The PDK used here is ASAP7 with modified .lib files: the timing, capacitance and power values were changed, while the .lef, .gds and wire RC files are unchanged. All results below are for the modified .lib, and differ from what the original PDK gives.

[config.mk]
export PLATFORM = asap7
export DESIGN_NAME = somador_serial
export DESIGN_NICKNAME = d
export VERILOG_FILES = /design/src/rtl/somador_pkg.sv /design/src/rtl/celula_soma.sv /design/src/rtl/somador_serial.sv
export SDC_FILE = /design/constraint.sdc
export NUM_CORES = 1
export LEC_CHECK = 0
export BC_NLDM_LIB_FILES = /design/modified/asap7sc7p5t_AO_RVT_FF_nldm_211120.lib /design/modified/asap7sc7p5t_INVBUF_RVT_FF_nldm_220122.lib /design/modified/asap7sc7p5t_OA_RVT_FF_nldm_211120.lib /design/modified/asap7sc7p5t_SIMPLE_RVT_FF_nldm_211120.lib /design/modified/asap7sc7p5t_SEQ_RVT_FF_nldm_220123.lib
export BUFFER_PORTS_ARGS = -buffer_cell BUFx2_ASAP7_75t_R
export CAP_MARGIN = 20
export CORE_ASPECT_RATIO = 0.8
export CORE_MARGIN = 1.5
export CORE_UTILIZATION = 41
export CORNER = BC
export DETAILED_ROUTE_END_ITERATION = 6
export GPL_ROUTABILITY_DRIVEN = 1
export GPL_TIMING_DRIVEN = 0
export PLACE_DENSITY_LB_ADDON = 0.25
export REMOVE_ABC_BUFFERS = 1
export SKIP_LAST_GASP = 1
export SLEW_MARGIN = 15
export SYNTH_ARGS = -nofsm -noshare
export SYNTH_HDL_FRONTEND = slang
export SYNTH_HIERARCHICAL = 1
export SYNTH_MINIMUM_KEEP_SIZE = 0
export SYNTH_SLANG_ARGS = --single-unit
export TNS_END_PERCENT = 10
[constraint.sdc]
# times in ps, capacitances in fF
create_clock -name clk -period 240 [get_ports clk]
set_input_delay 24 -clock clk [delete_from_list [all_inputs] [get_ports clk]]
set_output_delay 24 -clock clk [all_outputs]
set_load 2 [all_outputs]
[src/rtl/somador_pkg.sv]
// Shared definitions for the bit-serial adder: FSM state encodings and the default width.
package somador_pkg;

    localparam int WIDTH_DEF = 8;

    typedef enum logic [1:0] {
        IDLE  = 2'd0,
        SHIFT = 2'd1,
        DONE  = 2'd2
    } state_t;

endpackage

[src/rtl/celula_soma.sv]
// One-bit full-adder cell, gate-level, purely combinational.
module celula_soma (
    input  logic a,
    input  logic b,
    input  logic cin,
    output logic s,
    output logic cout
);

    logic axb;

    assign axb  = a ^ b;
    assign s    = axb ^ cin;
    assign cout = (a & b) | (cin & axb);

endmodule

[src/rtl/somador_serial.sv]
// Bit-serial adder: one full-adder cell processes one bit per cycle, LSB first.
// Optional macro SOMADOR_SERIAL_SUB_EN adds a 'sub' input that turns the operation into A-B.
module somador_serial
    import somador_pkg::*;
#(
    parameter int WIDTH = WIDTH_DEF
) (
    input  logic             clk,
    input  logic             rst,
    input  logic             start,
`ifdef SOMADOR_SERIAL_SUB_EN
    input  logic             sub,
`endif
    input  logic [WIDTH-1:0] a,
    input  logic [WIDTH-1:0] b,
    input  logic             cin,
    output logic             busy,
    output logic             done,
    output logic [WIDTH-1:0] sum,
    output logic             cout,
    output logic             ovf
);

    localparam int CNT_W = $clog2(WIDTH + 1);

    state_t             state, state_nxt;
    logic [WIDTH-1:0]   reg_a, reg_b, psum;
    logic [WIDTH-1:0]   sum_r;
    logic               carry, cout_r, ovf_r;
    logic [CNT_W-1:0]   cnt;
    logic               cell_s, cell_c;
    logic               last;
    logic [WIDTH-1:0]   b_load;
    logic               c_load;

`ifdef SOMADOR_SERIAL_SUB_EN
    // Subtraction is A + ~B + 1: invert B and force the initial carry.
    assign b_load = sub ? ~b : b;
    assign c_load = sub ? 1'b1 : cin;
`else
    assign b_load = b;
    assign c_load = cin;
`endif

    assign last = (cnt == CNT_W'(WIDTH - 1));

    celula_soma u_celula (
        .a    (reg_a[0]),
        .b    (reg_b[0]),
        .cin  (carry),
        .s    (cell_s),
        .cout (cell_c)
    );

    always_ff @(posedge clk or posedge rst) begin
        if (rst) state <= IDLE;
        else     state <= state_nxt;
    end

    always_comb begin
        state_nxt = state;
        busy      = 1'b0;
        done      = 1'b0;
        case (state)
            IDLE:  if (start) state_nxt = SHIFT;
            SHIFT: begin
                busy = 1'b1;
                if (last) state_nxt = DONE;
            end
            DONE: begin
                done      = 1'b1;
                state_nxt = IDLE;
            end
            default: state_nxt = IDLE;
        endcase
    end

    always_ff @(posedge clk or posedge rst) begin
        if (rst) begin
            reg_a  <= '0;
            reg_b  <= '0;
            psum   <= '0;
            sum_r  <= '0;
            carry  <= 1'b0;
            cout_r <= 1'b0;
            ovf_r  <= 1'b0;
            cnt    <= '0;
        end else begin
            case (state)
                IDLE: if (start) begin
                    reg_a <= a;
                    reg_b <= b_load;
                    carry <= c_load;
                    cnt   <= '0;
                end
                SHIFT: begin
                    psum  <= {cell_s, psum[WIDTH-1:1]};
                    carry <= cell_c;
                    reg_a <= reg_a >> 1;
                    reg_b <= reg_b >> 1;
                    cnt   <= cnt + 1'b1;
                    // On the MSB cycle 'carry' is the carry into the MSB.
                    if (last) begin
                        sum_r  <= {cell_s, psum[WIDTH-1:1]};
                        cout_r <= cell_c;
                        ovf_r  <= carry ^ cell_c;
                    end
                end
                default: ;
            endcase
        end
    end

    assign sum  = sum_r;
    assign cout = cout_r;
    assign ovf  = ovf_r;

endmodule

[asap7_excerpts/config.mk]
# Some lines of asap7/config.mk
# A value set with ?= is a default, which the design's own settings replace.
export DONT_USE_CELLS          = *x1p*_ASAP7* *xp*_ASAP7*
export DONT_USE_CELLS          += SDF* ICG*
export PLACE_DENSITY ?= 0.60
export MIN_ROUTING_LAYER       ?= M2
export MIN_CLK_ROUTING_LAYER   ?= M4
export MAX_ROUTING_LAYER       ?= M7
[asap7_excerpts/tech.lef]
# Some lines of asap7/lef/asap7_tech_1x_201209.lef
LAYER M2
  TYPE ROUTING ;
  DIRECTION HORIZONTAL ;
  WIDTH 0.018 ;
  PITCH 0.045 0.036 ;
END M2
LAYER M3
  TYPE ROUTING ;
  DIRECTION VERTICAL ;
  PITCH 0.036 ;
  WIDTH 0.018 ;
END M3
LAYER M4
  TYPE ROUTING ;
  DIRECTION HORIZONTAL ;
  PITCH 0.048 ;
  WIDTH 0.024 ;
END M4
LAYER M5
  TYPE ROUTING ;
  DIRECTION VERTICAL ;
  PITCH 0.048 ;
  WIDTH 0.024 ;
END M5
LAYER M6
  TYPE ROUTING ;
  DIRECTION HORIZONTAL ;
  PITCH 0.064 ;
  WIDTH 0.032 ;
END M6
LAYER M7
  TYPE ROUTING ;
  DIRECTION VERTICAL ;
  PITCH 0.064 ;
  WIDTH 0.032 ;
  TYPE ROUTING ;
  DIRECTION VERTICAL ;
END M7
# Some lines of asap7/lef/asap7sc7p5t_28_R_1x_220121a.lef
SITE asap7sc7p5t
  CLASS CORE ;
  SIZE 0.054 BY 0.270 ;
END asap7sc7p5t
[asap7_excerpts/setRC.tcl]
# Some lines of asap7/setRC.tcl
# kohm/um and fF/um, for estimates until the routed wires are extracted.
set_layer_rc -layer M2 -resistance 4.62311E-02 -capacitance 1.84542E-01
set_layer_rc -layer M3 -resistance 3.63251E-02 -capacitance 1.53955E-01
set_layer_rc -layer M4 -resistance 2.03083E-02 -capacitance 1.89434E-01
set_layer_rc -layer M5 -resistance 1.93005E-02 -capacitance 1.71593E-01
set_layer_rc -layer M6 -resistance 1.18619E-02 -capacitance 1.76146E-01
set_layer_rc -layer M7 -resistance 1.25311E-02 -capacitance 1.47030E-01
set_wire_rc -signal -resistance 3.23151E-02 -capacitance 1.73323E-01
set_wire_rc -clock -resistance 5.13971E-02 -capacitance 1.44549E-01
[asap7_excerpts/modified/cells.lib]
/* modified .lib (not the original values) */
/* Excerpt of the modified library that the flow read. It holds, for a selection of cell families,
   the type with the most instances after synthesis of the first run. Some cells of the worst setup
   path after layout of the first run are included. Delay tables are given for some arcs of that
   path, cut to the rows and columns near its slews and loads. The other tables are samples, cut to
   their first index points. Units and nominal conditions, the same in each file, are given once.
   Other cells, attributes and tables are omitted. */
/* /design/modified/asap7sc7p5t_AO_RVT_FF_nldm_211120.lib (modified) */
library (asap7sc7p5t_AO_RVT_FF_nldm_211120) {
  delay_model : table_lookup;
  capacitive_load_unit (1,ff);
  leakage_power_unit : "1pW";
  time_unit : "1ps";
  voltage_unit : "1V";
  nom_voltage : 0.77;
  lu_table_template (delay_template_7x7_x1) {
    variable_1 : input_net_transition;
    variable_2 : total_output_net_capacitance;
  }
  power_lut_template (power_template_7x7_x1) {
    variable_1 : input_transition_time;
    variable_2 : total_output_net_capacitance;
  }
  cell (AOI21x1_ASAP7_75t_R) {
    area : 0.11664;
    leakage_power () {
      value : 62.2103;
    }
    pin (Y) {
      direction : output;
      function : "(!A1 * !B) + (!A2 * !B)";
      timing () {
        related_pin : "A1";
        timing_sense : negative_unate;
        timing_type : combinational;
        cell_rise (delay_template_7x7_x1) {
          index_1 ("5, 10, 20");
          index_2 ("0.36, 0.72");
          values ( \
            "6.32623, 7.42463", \
            "7.32285, 8.54394", \
            "8.68639, 10.0924" \
          );
        }
      }
      internal_power () {
        related_pin : "B";
        when : "(!A1 * !A2)";
        rise_power (power_template_7x7_x1) {
          index_1 ("5, 10, 20");
          index_2 ("0.36, 0.72");
          values ( \
            "0.305312, 0.309807", \
            "0.300174, 0.302668", \
            "0.304164, 0.305056" \
          );
        }
      }
    }
    pin (A1) {
      direction : input;
      capacitance : 1.40096;
    }
    pin (A2) {
      direction : input;
      capacitance : 1.23144;
    }
    pin (B) {
      direction : input;
      capacitance : 1.40303;
    }
  }
}
/* /design/modified/asap7sc7p5t_INVBUF_RVT_FF_nldm_220122.lib (modified) */
library (asap7sc7p5t_INVBUF_RVT_FF_nldm_211120) {
  lu_table_template (delay_template_7x7_x1) {
    variable_1 : input_net_transition;
    variable_2 : total_output_net_capacitance;
  }
  cell (BUFx2_ASAP7_75t_R) {
    area : 0.0729;
    leakage_power () {
      value : 68.7131;
    }
    pin (Y) {
      direction : output;
      function : "A";
      timing () {
        related_pin : "A";
        timing_sense : positive_unate;
        timing_type : combinational;
        cell_fall (delay_template_7x7_x1) {
          index_1 ("20, 40, 80");
          index_2 ("1.44, 2.88");
          values ( \
            "18.3402, 20.5832", \
            "23.1422, 25.5159", \
            "29.8294, 32.3886" \
          );
        }
      }
    }
    pin (A) {
      direction : input;
      capacitance : 0.646287;
    }
  }
  cell (BUFx3_ASAP7_75t_R) {
    area : 0.08748;
    pin (Y) {
      direction : output;
      function : "A";
      timing () {
        related_pin : "A";
        timing_sense : positive_unate;
        timing_type : combinational;
        cell_fall (delay_template_7x7_x1) {
          index_1 ("10, 20, 40");
          index_2 ("11.52, 23.04, 46.08");
          values ( \
            "23.1391, 32.3199, 50.4038", \
            "26.2685, 35.4419, 53.5068", \
            "31.2451, 40.462, 58.5364" \
          );
        }
      }
    }
    pin (A) {
      direction : input;
      capacitance : 0.776735;
    }
  }
  cell (INVx1_ASAP7_75t_R) {
    area : 0.04374;
    leakage_power () {
      value : 28.7023;
    }
    pin (Y) {
      direction : output;
      function : "!A";
    }
    pin (A) {
      direction : input;
      capacitance : 0.786273;
    }
  }
  cell (INVx3_ASAP7_75t_R) {
    area : 0.0729;
    pin (Y) {
      direction : output;
      function : "!A";
      timing () {
        related_pin : "A";
        timing_sense : negative_unate;
        timing_type : combinational;
        cell_fall (delay_template_7x7_x1) {
          index_1 ("20, 40");
          index_2 ("5.76, 11.52, 23.04");
          values ( \
            "17.007, 24.5669, 37.7086", \
            "21.8483, 31.9224, 47.3058" \
          );
        }
      }
    }
    pin (A) {
      direction : input;
      capacitance : 2.25337;
    }
  }
}
/* /design/modified/asap7sc7p5t_OA_RVT_FF_nldm_211120.lib (modified) */
library (asap7sc7p5t_OA_RVT_FF_nldm_211120) {
  lu_table_template (delay_template_7x7_x1) {
    variable_1 : input_net_transition;
    variable_2 : total_output_net_capacitance;
  }
  power_lut_template (power_template_7x7_x1) {
    variable_1 : input_transition_time;
    variable_2 : total_output_net_capacitance;
  }
  cell (OA211x2_ASAP7_75t_R) {
    area : 0.11664;
    leakage_power () {
      value : 109.87;
    }
    pin (Y) {
      direction : output;
      function : "(A1 * B * C) + (A2 * B * C)";
      timing () {
        related_pin : "A1";
        timing_sense : positive_unate;
        timing_type : combinational;
        cell_rise (delay_template_7x7_x1) {
          index_1 ("5, 10");
          index_2 ("1.44, 2.88, 5.76");
          values ( \
            "22.65, 26.0249, 31.5989", \
            "24.3111, 27.574, 33.1748" \
          );
        }
      }
      internal_power () {
        related_pin : "C";
        when : "(!A1 * A2 * B)";
        rise_power (power_template_7x7_x1) {
          index_1 ("5, 10");
          index_2 ("1.44, 2.88, 5.76");
          values ( \
            "0.246708, 0.253158, 0.263085", \
            "0.244421, 0.250652, 0.260664" \
          );
        }
      }
    }
    pin (A1) {
      direction : input;
      capacitance : 0.497873;
    }
    pin (A2) {
      direction : input;
      capacitance : 0.524785;
    }
    pin (B) {
      direction : input;
      capacitance : 0.402056;
    }
    pin (C) {
      direction : input;
      capacitance : 0.41148;
    }
  }
}
/* /design/modified/asap7sc7p5t_SIMPLE_RVT_FF_nldm_211120.lib (modified) */
library (asap7sc7p5t_SIMPLE_RVT_FF_nldm_250407) {
  lu_table_template (delay_template_7x7) {
    variable_1 : input_net_transition;
    variable_2 : total_output_net_capacitance;
  }
  cell (AND2x2_ASAP7_75t_R) {
    area : 0.08748;
    cell_leakage_power : 66.7143;
    leakage_power () {
      value : 66.7143;
    }
    pin (Y) {
      direction : output;
      function : "(A * B)";
      timing () {
        related_pin : "A";
        timing_sense : positive_unate;
        timing_type : combinational;
        cell_rise (delay_template_7x7) {
          index_1 ("5, 10, 20");
          index_2 ("1.44, 2.88");
          values ( \
            "25.3615, 29.7041", \
            "27.0543, 31.3928", \
            "30.0754, 34.4369" \
          );
        }
      }
    }
    pin (A) {
      direction : input;
      capacitance : 0.531595;
    }
    pin (B) {
      direction : input;
      capacitance : 0.54239;
    }
  }
  cell (FAx1_ASAP7_75t_R) {
    area : 0.20412;
    cell_leakage_power : 97.4381;
    leakage_power () {
      value : 97.4381;
    }
    pin (CON) {
      direction : output;
      function : "(!A * !B) + (!A * !CI) + (!B * !CI)";
      timing () {
        related_pin : "A";
        timing_sense : negative_unate;
        timing_type : combinational;
        cell_rise (delay_template_7x7) {
          index_1 ("5, 10");
          index_2 ("0.72, 1.44");
          values ( \
            "19.805, 25.1347", \
            "21.7146, 27.0621" \
          );
        }
      }
    }
    pin (SN) {
      direction : output;
      function : "(A * B * !CI) + (A * !B * CI) + (!A * B * CI) + (!A * !B * !CI)";
    }
    pin (A) {
      direction : input;
      capacitance : 1.69592;
    }
    pin (B) {
      direction : input;
      capacitance : 1.86084;
    }
    pin (CI) {
      direction : input;
      capacitance : 1.37057;
    }
  }
  cell (NAND2x1_ASAP7_75t_R) {
    area : 0.08748;
    cell_leakage_power : 93.4692;
    leakage_power () {
      value : 93.4692;
    }
    pin (Y) {
      direction : output;
      function : "(!A) + (!B)";
    }
    pin (A) {
      direction : input;
      capacitance : 0.971082;
    }
    pin (B) {
      direction : input;
      capacitance : 0.972495;
    }
  }
  cell (NAND2x2_ASAP7_75t_R) {
    area : 0.1458;
    pin (Y) {
      direction : output;
      function : "(!A) + (!B)";
      timing () {
        related_pin : "A";
        timing_sense : negative_unate;
        timing_type : combinational;
        cell_rise (delay_template_7x7) {
          index_1 ("10, 20, 40");
          index_2 ("2.88, 5.76, 11.52");
          values ( \
            "17.7505, 23.899, 35.9483", \
            "22.8616, 29.2764, 41.3634", \
            "30.4234, 38.7883, 52.2865" \
          );
        }
      }
    }
    pin (A) {
      direction : input;
      capacitance : 1.88918;
    }
    pin (B) {
      direction : input;
      capacitance : 1.99958;
    }
  }
  cell (NOR2x1_ASAP7_75t_R) {
    area : 0.08748;
    cell_leakage_power : 61.011;
    leakage_power () {
      value : 61.011;
    }
    pin (Y) {
      direction : output;
      function : "(!A * !B)";
      timing () {
        related_pin : "A";
        timing_sense : negative_unate;
        timing_type : combinational;
        cell_rise (delay_template_7x7) {
          index_1 ("5, 10, 20");
          index_2 ("0.72, 1.44, 2.88");
          values ( \
            "7.55087, 9.65316, 13.765", \
            "8.90717, 11.0766, 15.2089", \
            "10.6545, 13.241, 17.8328" \
          );
        }
      }
    }
    pin (A) {
      direction : input;
      capacitance : 1.24196;
    }
    pin (B) {
      direction : input;
      capacitance : 1.25878;
    }
  }
  cell (OR3x1_ASAP7_75t_R) {
    area : 0.08748;
    cell_leakage_power : 71.3506;
    leakage_power () {
      value : 71.3506;
    }
    pin (Y) {
      direction : output;
      function : "(A) + (B) + (C)";
      timing () {
        related_pin : "A";
        timing_sense : positive_unate;
        timing_type : combinational;
        cell_rise (delay_template_7x7) {
          index_1 ("5, 10, 20");
          index_2 ("0.72, 1.44");
          values ( \
            "11.7829, 14.238", \
            "13.4428, 15.901", \
            "15.71, 18.2036" \
          );
        }
      }
    }
    pin (A) {
      direction : input;
      capacitance : 0.503345;
    }
    pin (B) {
      direction : input;
      capacitance : 0.472154;
    }
    pin (C) {
      direction : input;
      capacitance : 0.497626;
    }
  }
  cell (TIEHIx1_ASAP7_75t_R) {
    area : 0.04374;
    cell_leakage_power : 0.691877;
    leakage_power () {
      value : 0.691877;
    }
    pin (H) {
      direction : output;
      function : "1";
    }
  }
  cell (XOR2x2_ASAP7_75t_R) {
    area : 0.16038;
    cell_leakage_power : 124.599;
    leakage_power () {
      value : 124.599;
    }
    pin (Y) {
      direction : output;
      function : "(A * !B) + (!A * B)";
      timing () {
        related_pin : "A";
        timing_sense : non_unate;
        timing_type : combinational;
        cell_rise (delay_template_7x7) {
          index_1 ("5, 10");
          index_2 ("1.44, 2.88");
          values ( \
            "31.6857, 35.2319", \
            "33.6984, 37.2503" \
          );
        }
      }
    }
    pin (A) {
      direction : input;
      capacitance : 1.05558;
    }
    pin (B) {
      direction : input;
      capacitance : 1.14664;
    }
  }
}
/* /design/modified/asap7sc7p5t_SEQ_RVT_FF_nldm_220123.lib (modified) */
library (asap7sc7p5t_SEQ_RVT_FF_nldm_220123) {
  lu_table_template (delay_template_7x7) {
    variable_1 : input_net_transition;
    variable_2 : total_output_net_capacitance;
  }
  power_lut_template (passive_power_template_7x1) {
    variable_1 : input_transition_time;
  }
  cell (DFFASRHQNx1_ASAP7_75t_R) {
    area : 0.37908;
    leakage_power () {
      value : 209.738;
    }
    pin (QN) {
      direction : output;
      function : "IQN";
      timing () {
        related_pin : "CLK";
        timing_sense : non_unate;
        timing_type : rising_edge;
        cell_fall (delay_template_7x7) {
          index_1 ("10, 20, 40");
          index_2 ("1.44, 2.88, 5.76");
          values ( \
            "65.4855, 75.3394, 90.3628", \
            "69.8473, 79.7146, 94.7388", \
            "76.3163, 86.1693, 101.206" \
          );
        }
      }
    }
    pin (CLK) {
      direction : input;
      capacitance : 0.513215;
      internal_power () {
        when : "(!D * !RESETN * !SETN * !QN)";
        rise_power (passive_power_template_7x1) {
          index_1 ("5, 10, 20");
          values ( \
            "0.22746, 0.224169, 0.220981" \
          );
        }
      }
    }
    pin (D) {
      direction : input;
      capacitance : 0.635898;
    }
    pin (RESETN) {
      direction : input;
      capacitance : 0.818967;
    }
    pin (SETN) {
      direction : input;
      capacitance : 1.18775;
    }
    ff (IQN,IQNN) {
      clear : "!SETN";
      clocked_on : "CLK";
      next_state : "!D";
      preset : "!RESETN";
    }
  }
}
(results with the modified .lib)
---- Cells and area after synthesis of the first run, for the excerpt's cell types ----
cells by type
  cell              number  total area (um2)
  DFFASRHQNx1       40      15.163
  INVx1             31      1.356
  AOI21x1           27      3.149
  OA211x2           15      1.750
  OR3x1             15      1.312
  AND2x2            8       0.700
  BUFx2             6       0.437
  NAND2x1           5       0.437
  BUFx3             3       0.262
  INVx3             3       0.219
  NOR2x1            2       0.175
  FAx1              1       0.204
  XOR2x2            1       0.160
  NAND2x2           1       0.146
  TIEHIx1           1       0.044
  other types (10)  34      3.383
  total             193     28.898

---- Slew, load and delay along the final worst setup path of the first run ----
Extracted parasitics: loads include the wires, and delays are computed at the effective capacitance, not at the whole load.
start of the path
  path type ............................... register -> output
  launch clock arrival .................... 39.8 ps
arcs
  cell         timing arc  edges         wire delay to the input (ps)  input slew (ps)  fanout  load capacitance (fF)  cell delay (ps)
  DFFASRHQNx1  CLK to QN   rise to fall  0.0                           26.3             2       1.79                   74.2
  BUFx3        A to Y      fall to fall  0.1                           33.2             13      12.92                  29.3
  NAND2x2      A to Y      fall to rise  1.8                           27.9             2       3.30                   26.8
  INVx3        A to Y      rise to fall  0.3                           30.0             17      12.72                  28.7
  BUFx2        A to Y      fall to fall  1.5                           42.2             1       2.14                   24.6
end of the path
  data arrival time ....................... 227.4 ps
  required time ........................... 216.0 ps
  setup slack ............................. -11.4 ps

(results with the modified .lib)
==> impl_metrics.ini, run 1 <==
[drt]
wl_per_cell_um = 1.58
route.detailed.drc = 0
drt_iter0_markers = 32
via_per_inst = 6.15
dr.pass1.iters = 2
ant_nets = 0
num_vias = 2086
wl_um = 537

[layout]
diodes = 0
finish.instance_area_sq_um = 36.5
area_delta_synth_final_pct = 26.3
fin_nets = 306
nFillCells = 364
drive_above_1_share = 0.372

[power]
leakage_nw = 16.3
ir_drop_v = 0.00706
power_density_mw_per_mm2 = 33400

[sta]
final-setup-viol-count = 10
rsz0062_at_grt = true
finalCritPeriodShare = 1.05
postLayoutSetupSlackWorst_ps = -11.4
period_minus_slack_ps = 251
max_freq_ghz = 3.98
finalMaxSlewViolations = 0
relSlewSlack = 0.674
clock_skew_ps = 3.68
timing.final.hold_violations = 0
tightest_slew_ps = 104
whs_ps = 4.92

[yosys]
synth_most_common_cell = DFFASRHQNx1
synth_seq_area_share = 0.525
async_flop_share = 1.00
synth.top_cell.area_share = 0.525
ys_types = 25
synth_top_flop_cell = DFFASRHQNx1
syn_area_per_cell_sq_um = 0.150
synth_area_sq_um = 28.9
synth_common_cells = DFFASRHQNx1, INVx1, AOI21x1
synth_area_leaders = DFFASRHQNx1, AOI21x1, OA211x2
synthCells = 193
synth-seq-cells = 40
yosys_warnings = 33
synth_largest_area_cell = DFFASRHQNx1

[critical_path]
startpoint = state[1]
cp-start-kind = flip-flop
r2r_setup_slack_ps = -9
path_class = reg2out
required_ps = 216
r2r-end = sum[7]
cp_max_fo = 17
timing.rr.start = reg_b[0]
crit_arrival_ps = 227
critPathCaptureType = primary output
r2r_cells = 5

[global_routing]
grt_max_degree = 19
grt_overflow_total = 0
grtUsageTotal = 0.0523
grt_pass1_wl_um = 878
first_global_vias = 1919

[clock_tree]
clock_path_buffers = 2
ctsRootBufferMaster = BUFx2
cts_made_buffers = 5
clock_sinks = 40
path_clk_slew_ps = 26
cts_tree = done
clk_latency_ps = 40
htree_levels = 2

[floorplanning]
start_util = 0.424
num_io_pins = 32
rows = 27
dieArea_sq_um = 130
die_w_um = 12.4
core_area_sq_um = 68.1
dieHeight_um = 10.5

[job]
max_cap_violations = 0

[place]
gp_congestion = 0.510
port_buffers = 31
dp_hpwl_um = 365
place_area_sq_um = 33.9

[min_path]
hold_class = in2async

[status]
outcome = complete, but fails checks
failed_checks = negative setup slack
-- through the flow --
step | power, W | utilization | worst slack [ps] | std cells | setup TNS (ps)
final | 0.00122 | 0.536 | -11.4 | 339 | -41.1
after global routing | 0.00127 | 0.536 | -19.1 | 339 | -88.9
after CTS | 0.00123 | 0.536 | -11.6 | 339 | -22.9
after detailed placement | 0.00106 | 0.498 | -174 | 309 | -4882
after global placement | 0.00105 | 0.493 | -171 | 307 | -4808
after floorplan | 0.000949 | - | -117 | 222 | -2904
-- timing repair --
action,CTS,global route
cloned,1,0
hold buffers,6,0
setup endpoints to repair,42,13
pin swaps,4,1
hold endpoints to repair,14,0
resized for setup,4,0
setup buffers,16,0
-- power by group --
| part | internal, W | switching [W] |
|---|---|---|
| Combinational | 0.000338 | 0.000376 |
| Sequential | 0.000296 | 0.0000977 |
| Clock | 0.0000323 | 0.0000799 |
| Total | 0.000666 | 0.000553 |
-- routing by layer --
layer,track usage,routed length [um],vias up
M7,0,0,-
M6,0,0,0
M5,0.0212,27,0
M4,0.0180,38,31
M3,0.102,267,100
M2,0.116,203,1180
M1,-,-,775
-- area by class of cell --
cell class	instances	area [sq um]	area share
Multi-Input combinational cell	106	11.3	0.309
Inverter	37	1.81	0.0495
Tap cell	54	1.57	0.0431
Tie cell	40	1.75	0.0479
Clock buffer	6	0.437	0.0120
Sequential cell	40	15.2	0.415
Clock inverter	1	0.0583	0.00160
Timing Repair Buffer	55	4.45	0.122
-- worst max path at each step --
stage               depth (start not counted)  slack, ps  endpoint
floorplan                                   5       -117  reg_a[0]
global placement                            5       -171  reg_a[1]
detailed placement                          5       -174  reg_a[1]
CTS                                         5        -12    sum[7]
global route                                5        -19    sum[7]
finish                                      4        -11      busy
-- sequential cells by signal, indices dropped and copies added (netlist names) --
signal	count
reg_a	8
ovf	1
carry	1
sum	8
cnt	4
cout	1
psum	7
state	2
reg_b	8
-- worst max-delay path, stage by stage (launching register included) --
cell,delay (ps)
DFFASRHQNx1,74
BUFx3,29
NAND2x2,27
INVx3,29
BUFx2,25
-- cell usage in the layout (no fill, tap or decap) --
cell type	count
AND2x2	8
AND3x1	8
AO21x1	5
AO22x1	2
AOI21x1	27
BUFx2	43
BUFx3	15
BUFx6f	3
DFFASRHQNx1	40
FAx1	1
INVx1	30
INVx2	3
INVx3	4
INVx4	1
NAND2x1	5
NAND2x2	1
NOR2x1	2
OA211x2	15
OA21x2	7
OAI21x1	4
OR2x4	2
OR2x6	1
OR3x1	15
OR3x4	1
OR4x2	1
TIEHIx1	40
XOR2x2	1
-- logic make-up after synthesis --
group,count (synthesis),synth area share
buf+inv,47,0.0898
flops,40,0.525
xor+xnor,1,0.00555
simple gates,44,0.141
other cells,1,0.00151
compound gates,59,0.231
fa+ha+maj,1,0.00706
No activity file was read; power rests on OpenSTA's default activity.
==> inputs of run 2 (changes only) <==
==> constraint.sdc (replaced) <==
# times in ps, capacitances in fF
create_clock -name clk -period 280 [get_ports clk]
set_input_delay 28 -clock clk [delete_from_list [all_inputs] [get_ports clk]]
set_output_delay 28 -clock clk [all_outputs]
set_load 2 [all_outputs]
(results with the modified .lib)
==> run 2 against run 1 <==
Compared with the run above:
- the run still ends with negative setup slack unresolved
- final cell count down 4.4%
- sequential share of layout area up 1.7 points
- critical path type is now reg2reg
- first-iteration DRC count up 19%
- sequential power down 14%
- largest power group unchanged
- clock skew down 0.12 ps
- clock power down 14%
==> impl_metrics.ini, run 2 (same netlist as run 1, synthesis figures left out) <==
[sta]
postLayoutSetupSlackWorst_ps = -1.81
relSlewSlack = 0.414
finalMaxSlewViolations = 0
clock_skew_ps = 3.56
finalCritPeriodShare = 1.01
final-setup-viol-count = 1
period_minus_slack_ps = 282
rsz0062_at_grt = true
timing.final.hold_violations = 0
max_freq_ghz = 3.55
tightest_slew_ps = 188

[drt]
route.detailed.drc = 0
wl_m4_um = 38
wl_m2_um = 191
via_per_inst = 6.02
route.m3.wl_um = 252
dr.pass1.iters = 2
ant_nets = 0
wl_um = 509
num_vias = 1949
wl_per_cell_um = 1.57
drt_iter0_markers = 38

[global_routing]
grt_pass1_wl_um = 823
grtUsageTotal = 0.0491
grt_overflow_total = 0
first_global_vias = 1846
grt_max_degree = 21

[power]
pwr-share-comb = 0.567
swShare = 0.457
leakage_nw = 15.0
ir_drop_v = 0.00592
internal_power_w = 0.000547
power_density_mw_per_mm2 = 28700
pwr-share-clk = 0.096
seqPwrFrac = 0.337
p_sw_w = 0.000460

[clock_tree]
cts_made_buffers = 5
clk_latency_ps = 40
path_clk_slew_ps = 26
htree_levels = 2
clock_path_buffers = 2
clock_sinks = 40
ctsRootBufferMaster = BUFx2
cts_tree = done

[critical_path]
required_ps = 302
cp_max_fo = 20
cp-start-kind = flip-flop
slowest_stage = DFFASRHQNx1
r2r_setup_slack_ps = -2
worst-path-buf-inv = 1
slowest_delay_ps = 79
path_class = reg2reg
critPathTopFamily = compound AO/OA/AOI/OAI gates
critPathCaptureType = flip-flop
path_cells = INVx2, OAI21x1, NAND2x1, OA21x2
crit_arrival_ps = 303

[place]
gp_congestion = 0.510
place_area_sq_um = 33.9
dp_hpwl_um = 365
dpl.cell_count = 309
port_buffers = 31
dp_slack_ps = -134

[layout]
drive_above_1_share = 0.341
layout_common_cells = BUFx2, DFFASRHQNx1, TIEHIx1, INVx1, AOI21x1
multi_input_area_sq_um = 11.1
seq_area_sq_um = 15.2
layout_commonest_cell = BUFx2
area_delta_synth_final_pct = 21.3
diodes = 0
nFillCells = 367
fin_nets = 291
finalNonFillerCells = 324
finish.instance_area_sq_um = 35.1

[job]
max_cap_violations = 0

[floorplanning]
die_w_um = 12.4
num_io_pins = 32
dieArea_sq_um = 130
core_area_sq_um = 68.1
dieHeight_um = 10.5
rows = 27
start_util = 0.424

[status]
failed_checks = negative setup slack
outcome = complete, but fails checks

[min_path]
hold_class = in2reg
## run 2: metal layers
| metal | track usage | up-vias | share of wire |
|---|---|---|---|
| M1 | - | 743 | - |
| M2 | 0.106 | 1071 | 0.38 |
| M3 | 0.0959 | 106 | 0.50 |
| M4 | 0.0180 | 29 | 0.075 |
| M5 | 0.0212 | 0 | 0.051 |
| M6 | 0 | 0 | 0 |
| M7 | 0 | - | 0 |
## run 2: power by group through the flow
stage / clock, W / combinational, W / sequential (W)
after floorplan: 0 / 0.000463 / 0.000351
after global placement: 0 / 0.000536 / 0.000362
after detailed placement: 0 / 0.000543 / 0.000364
after CTS: 0.0000985 / 0.000573 / 0.000341
after global routing: 0.000103 / 0.000600 / 0.000347
final: 0.0000966 / 0.000571 / 0.000340
## run 2: layout make-up
cell class              count  share of cell area
multi-input cells         105               0.317
well taps                  54              0.0449
inverters                  37              0.0507
flip-flops and latches     40               0.433
clock inverters             1             0.00166
clock buffers               6              0.0125
repair buffers             41              0.0911
tie cells                  40              0.0499
## run 2: worst reg2reg max path, stage by stage, from the launching register on
cell and delay [ps]:
DFFASRHQNx1 79, INVx2 41, OAI21x1 75, NAND2x1 45
OA21x2 24
## run 2: worst paths after layout
path	end	startpoint	cells past startpoint
max	carry	state[0]	4
min	reg_b[7]	b[7]	3
max reg2reg	carry	state[0]	4
min reg2reg	reg_a[6]	reg_a[6]	1
max in group asynchronous	reg_b[0]	rst	6
min in group asynchronous	psum[3]	rst	4
## run 2: what timing repair did
item                       4_1_cts  5_1_grt
pin swaps                        1        1
gates resized for setup          0        1
setup endpoints to repair       42        3
hold endpoints to repair        14        0
setup buffers                    4        0
hold buffers                     4        0
## run 2: stage by stage
step                       util  TNS (ps)  total power, W  hold slack [ps]
after floorplan               -     -1465        0.000814             27.4
after global placement    0.493     -3141        0.000898             39.9
after detailed placement  0.498     -3214        0.000908             32.1
final                     0.515     -1.81         0.00101             3.40
after CTS                 0.514         0         0.00101             2.41
after global routing      0.515     -12.4         0.00105            0.894
